[config.mk]
export PLATFORM = ihp-sg13g2
export DESIGN_NAME = fetch_ctrl
export DESIGN_NICKNAME = d
export VERILOG_FILES = /design/src/rtl/fetch_ctrl.sv
export SDC_FILE = /design/constraint.sdc
export NUM_CORES = 1
export LEC_CHECK = 0
export BUFFER_PORTS_ARGS = -buffer_cell sg13g2_buf_2
export CAP_MARGIN = 20
export CORE_MARGIN = 22
export CORE_UTILIZATION = 40
export CTS_CLUSTER_SIZE = 5
export DETAILED_ROUTE_END_ITERATION = 8
export GPL_TIMING_DRIVEN = 0
export PLACE_DENSITY_LB_ADDON = 0.08
export SLEW_MARGIN = 40
export SYNTH_ARGS = -nofsm -noshare
export SYNTH_HDL_FRONTEND = slang
export SYNTH_SLANG_ARGS = --single-unit
[constraint.sdc]
create_clock -name clk -period 11.5 [get_ports clk]
set_input_delay 3.45 -clock clk [delete_from_list [all_inputs] [get_ports clk]]
set_output_delay 3.45 -clock clk [all_outputs]
set_load 0.02 [all_outputs]
[src/rtl/fetch_ctrl.sv]
// Instruction-fetch sequencer: owns the PC, issues word fetches over req/ack, and presents each instruction in a one-entry slot.
// Latency: request one cycle after leaving IDLE/FULL; the slot fills on the ack edge. At most one instruction per 2 cycles.
// Backpressure: the slot holds while if_ready=0 and no fetch is issued; a redirect flushes the slot or drains an in-flight fetch.
module fetch_ctrl #(
    parameter logic [31:0] RESET_PC = 32'h0000_3000,
    parameter int          TIMEOUT  = 255,
    parameter int          CNT_W    = 8
) (
    input  logic        clk,
    input  logic        rst,
    input  logic        redirect_valid,
    input  logic [31:0] redirect_pc,
    output logic        imem_req,
    output logic [31:0] imem_addr,
    input  logic        imem_ack,
    input  logic [31:0] imem_rdata,
    output logic        if_valid,
    output logic [31:0] if_instr,
    output logic [31:0] if_pc,
    input  logic        if_ready,
    output logic        misalign_err,
    output logic        imem_timeout
);

    typedef enum logic [1:0] {IDLE, FETCH, FULL, DRAIN} state_t;

    localparam logic [CNT_W-1:0] TO = CNT_W'(TIMEOUT);

    state_t             state;
    logic [31:0]        pc;
    logic [31:0]        addr_q;
    logic [CNT_W-1:0]   wait_cnt;
    logic [31:0]        target;

    assign target       = {redirect_pc[31:2], 2'b00};
    assign imem_req     = (state == FETCH) || (state == DRAIN);
    assign imem_addr    = addr_q;
    assign misalign_err = !rst && redirect_valid && (redirect_pc[1:0] != 2'b00);

    always_ff @(posedge clk or posedge rst) begin
        if (rst) begin
            state        <= IDLE;
            pc           <= RESET_PC;
            addr_q       <= RESET_PC;
            wait_cnt     <= '0;
            imem_timeout <= 1'b0;
            if_valid     <= 1'b0;
            if_instr     <= 32'h0;
            if_pc        <= 32'h0;
        end else begin
            if (!imem_req || imem_ack)
                wait_cnt <= '0;
            else if (wait_cnt != TO)
                wait_cnt <= wait_cnt + CNT_W'(1);

            if (imem_req && wait_cnt == TO)
                imem_timeout <= 1'b1;

            if (redirect_valid)
                pc <= target;

            case (state)
                IDLE: begin
                    addr_q <= redirect_valid ? target : pc;
                    state  <= FETCH;
                end
                FETCH: begin
                    if (redirect_valid) begin
                        // An un-acked request cannot be withdrawn, so it is drained instead.
                        if (imem_ack)
                            addr_q <= target;
                        else
                            state <= DRAIN;
                    end else if (imem_ack) begin
                        if_instr <= imem_rdata;
                        if_pc    <= addr_q;
                        if_valid <= 1'b1;
                        pc       <= addr_q + 32'd4;
                        state    <= FULL;
                    end
                end
                FULL: begin
                    if (redirect_valid || if_ready) begin
                        if_valid <= 1'b0;
                        addr_q   <= redirect_valid ? target : pc;
                        state    <= FETCH;
                    end
                end
                DRAIN: begin
                    // Wrong-path data is discarded; restart from the (possibly just redirected) PC.
                    if (imem_ack) begin
                        addr_q <= redirect_valid ? target : pc;
                        state  <= FETCH;
                    end
                end
                default: state <= IDLE;
            endcase
        end
    end

endmodule

# --- Word level (Yosys, flattened, before mapping) ---
# Cells that the tools add are included.
totals:
  regBits: 140
  inputBits: 69
  out_inout_bits: 100
  word_cells: 60
op_classes:
  n_addsub: 2
  eq_ne: 12
  n_mux: 21
  n_bitwise: 1
  n_reduce_logical: 16
ops:
  columns: ["cell", "n"]
  rows:
  - ["2-to-1 mux 32 bit", 8]
  - ["one-hot mux 32 bit (4 select lines)", 1]
  - ["adder 32 x 3 -> 32 bit (second input constant)", 1]
  - ["2-to-1 mux 8 bit", 2]
  - ["AND reduction 4 bit", 3]
  - ["2-to-1 mux 2 bit", 5]
  - ["!= test 2 bit (second input constant)", 5]
  - ["adder 8 x 1 -> 8 bit (second input constant)", 1]
  - ["== test 8 bit (second input constant)", 1]
  - ["!= test 8 bit (second input constant)", 1]
  - ["one-hot mux 2 bit (4 select lines)", 1]
  - ["!= test 3 bit (second input constant)", 2]
  - ["nonzero test 2 bit", 3]
  - ["== test 2 bit (second input constant)", 2]
  - ["logical AND 1 bit", 3]
  - ["logical OR 1 bit", 3]
  - ["2-to-1 mux 1 bit", 3]
  - ["AND reduction 3 bit", 1]
  - ["== test 2 x 1 -> 1 bit (second input constant)", 1]
  - ["logical NOT 1 bit", 2]
  - ["logical NOT 2 bit", 1]
  - ["one-hot mux 1 bit (2 select lines)", 1]
  - ["NOT 1 bit", 1]

# --- Depth between registers and ports, before layout ---
depth:
  ltp_word: 5
  mapped_depth: 8

# --- Worst setup path before layout ---
# No wires, ideal clock.
synth_timing:
  path_type: "input -> output"
  start: "input port redirect_valid"
  end: "output port misalign_err"
  arrival_ps: 3926
  required_ps: 8050
  slack_ps: 4124
  path_stages: 3
  path_buffers: 1
  cell_sequence: "buf_2 -> inv_1 -> nor3_1"
synth_between:
  elab_chain_cells: 2
synth_rtl:
  columns: ["element", "line", "source"]
  rows:
  - ["start, declared", "11", "input logic redirect_valid,"]
  - ["logical AND 1 bit (2 in a row)", "38", "assign misalign_err = !rst && redirect_valid && (redirect_pc[1:0] != 2'b00);"]
  - ["end, declared", "21", "output logic misalign_err,"]
# Every way passes these cells.

# --- Worst setup path in the final report ---
# Same ends and word-level chain as after synthesis.

==> reports/results.txt <==
status -> finished, violations left
failing checks -> fanout limit
Final nets -> 978
clk buf depth -> 3
die height -> 217.4 um
Detailed Route WL -> 32,480 um
gr usage total -> 9.110%
Initial Utilization -> 40.82%
area of the multi-input gates -> 0.004551 sq mm
CTS tree -> built
most frequent cell after synthesis -> dfrbpq_1
setup ws final -> 3.949 ns
die area -> 0.04728 sq mm
routing usage on Metal4 -> 0.3078%
hold path depth -> 1
vias per inst -> 6.205
CP startpoint kind -> input pin
H-tree depth -> 5
Yosys top cell area share -> 57.00%
Internal Pwr Total -> 1.396 mW
Final period util -> 65.66%
core area -> 0.02947 sq mm
CP arrival -> 4.10 ns
register area share after synthesis -> 57.00%
distinct cell type count after synthesis -> 35
data required time of the worst path -> 8.05 ns
Post-synth top cells -> dfrbpq_1 (140), o21ai_1 (73), nand2_1 (64), mux2_1 (62), a21oi_1 (46)
share of cells above drive strength 1 -> 27.75%
# fillers -> 1,649
Sw Pwr -> 0.4336 mW
fmax -> 132.4 MHz
syn_nets -> 701
r2r worst-path depth -> 9
total vias in the final route -> 5,702
gr busiest metal -> Metal2
drt pass-1 iters -> 4
register area -> 0.006858 sq mm
area grow syn2layout -> 29.19%
hold buffers post-CTS -> 0
Pins Over Slew Limit -> 0
HPWL Detailed -> 25,410 um
Post-route DRC -> 0
largest net degree at the start of global routing -> 17
sequential share of power -> 48.1%
minimum clock period -> 7.551 ns
Placer Congestion -> 0.5908
Switching Share -> 23.69%
clock sink count -> 140
FF+latch count, synth -> 140
Reg clk slew, reported paths -> 0.02 ns
setup bufs post-CTS -> 0
Routed Antenna Nets -> 0
GR Layer Usage Metal3 -> 14.81%
Netlist Area Pre-Place -> 0.01203 sq mm
Yosys top cell by area -> dfrbpq_1
drt wl/cell -> 35.34 um
initial antenna violation count -> 0
Metal2 Usage GRT -> 22.16%
hold crit path type -> register to register
Cells after Synth -> 632
Crit Path Class -> input pin to output port
Clock Latency Late Sink -> 0.38 ns
syn avg cell area -> 19.04 sq um
DR iter-0 viols -> 274
Worst setup EP type -> output port
vias in the first global route -> 6,009
Rel. slew slack -> 84.41%
Least-Margin Pin Slew -> 0.3910 ns
pwr dens -> 117.8 mW/mm^2
max-cap violation count -> 0
Worst Skew -> 0.01369 ns
num ports -> 169
die width -> 217.4 um
combinational share of power -> 19.3%
CP max FO -> 8
Num CTS Buffers -> 49
Final Hold Fails -> 0
Clock power frac -> 32.6%
row count -> 45
peak supply drop -> 1301 uV
RSZ-0062 raised after global routing -> false
total global routing overflow -> 0
endpoints failing setup -> 0
Root Buffer Master -> buf_8
Setup TNS -> 0 ns
Antenna Cells -> 0
max-fanout violation count -> 1
Pleak -> 980.5 nW
first-pass GRT wire length -> 47,640 um
Synth area leaders -> dfrbpq_1 (57%), mux2_1 (9.3%), o21ai_1 (5.5%)
Resized cells post-CTS -> 0
Port-buffer cells -> 167
pre-CTS WS -> 3.951 ns
top_reg_cell synth -> dfrbpq_1
# Taps -> 0
synth warn -> 1
metrics by stage:
step / cell area, sq um / instances / utilization, % / total power [mW] / hold slack [ns]
2_1_floorplan: 12030 / 632 / - / 1.082 / 0.2722
3_3_place_gp: 13550 / 799 / 45.96 / 1.235 / 0.2750
3_5_place_dp: 13980 / 858 / 47.42 / 1.243 / 0.2770
4_1_cts: 15550 / 919 / 52.74 / 1.840 / 0.2883
5_1_grt: 15550 / 919 / 52.74 / 1.898 / 0.2958
6_report: 15550 / 919 / 52.74 / 1.831 / 0.2870
power by group through the flow:
stage	logic, mW	registers (mW)	clock network [mW]
after global placement	0.346	0.889	0
after floorplan	0.141	0.941	0
after CTS	0.360	0.882	0.598
after global routing	0.384	0.893	0.622
final	0.354	0.880	0.596
after detailed placement	0.358	0.886	0
cells in the final DEF, fill, tap and decap left out, types with 5 or more instances in the layout:
cell,instances
xnor2_1,13
buf_4,8
buf_1,77
buf_8,37
nand4_1,13
nor3_1,15
buf_2,188
xor2_1,14
inv_1,29
o21ai_1,73
nand2_1,64
nor2_1,29
nor2b_1,37
dfrbpq_1,140
and2_1,5
nand3_1,8
a22oi_1,18
a21oi_1,46
buf_16,16
mux2_1,62
state kept, by name (all words and copies together), names as in the netlist:
| signal | count |
|---|---|
| state | 2 |
| wait_cnt | 8 |
| imem_timeout | 1 |
| if_valid | 1 |
| imem_addr | 32 |
| if_instr | 32 |
| if_pc | 32 |
| pc | 32 |
critical path: stages:
cell	delay (ns)
buf_2	0.06
buf_1	0.18
inv_1	0.15
nor3_1	0.14
buf_2	0.13
layout make-up:
| type | count | share of cell area, % |
|---|---|---|
| repair buffers | 226 | 12.50 |
| flip-flops and latches | 140 | 44.12 |
| clock buffers | 49 | 9.676 |
| inverters | 17 | 0.5952 |
| plain buffers | 51 | 3.420 |
| multi-input cells | 424 | 29.27 |
| clock inverters | 12 | 0.4202 |
per-layer routing:
layer,routed length (um),up-vias,share of wire (%)
Metal5,12,-,0.037
Metal4,814,6,2.5
Metal3,14810,131,46
Metal2,16850,2696,52
Metal1,-,2869,-
final timing paths:
check	from	slack, ns	end
worst max-delay path	redirect_valid	3.95	misalign_err
worst min-delay path	imem_timeout	0.29	imem_timeout
worst max register to register	state[0]	9.63	if_pc[2]
worst min register to register	imem_timeout	0.29	imem_timeout
max in group asynchronous	rst	7.28	if_pc[20]
min in group asynchronous	rst	3.58	pc[5]
cell families after synthesis:
| group | share of synthesized area, % |
|---|---|
| mux | 9.515 |
| xor+xnor | 3.257 |
| buf+inv | 5.187 |
| compound gates | 11.15 |
| flops | 57.00 |
| simple gates | 13.89 |
(Power assumes the default switching activity.)
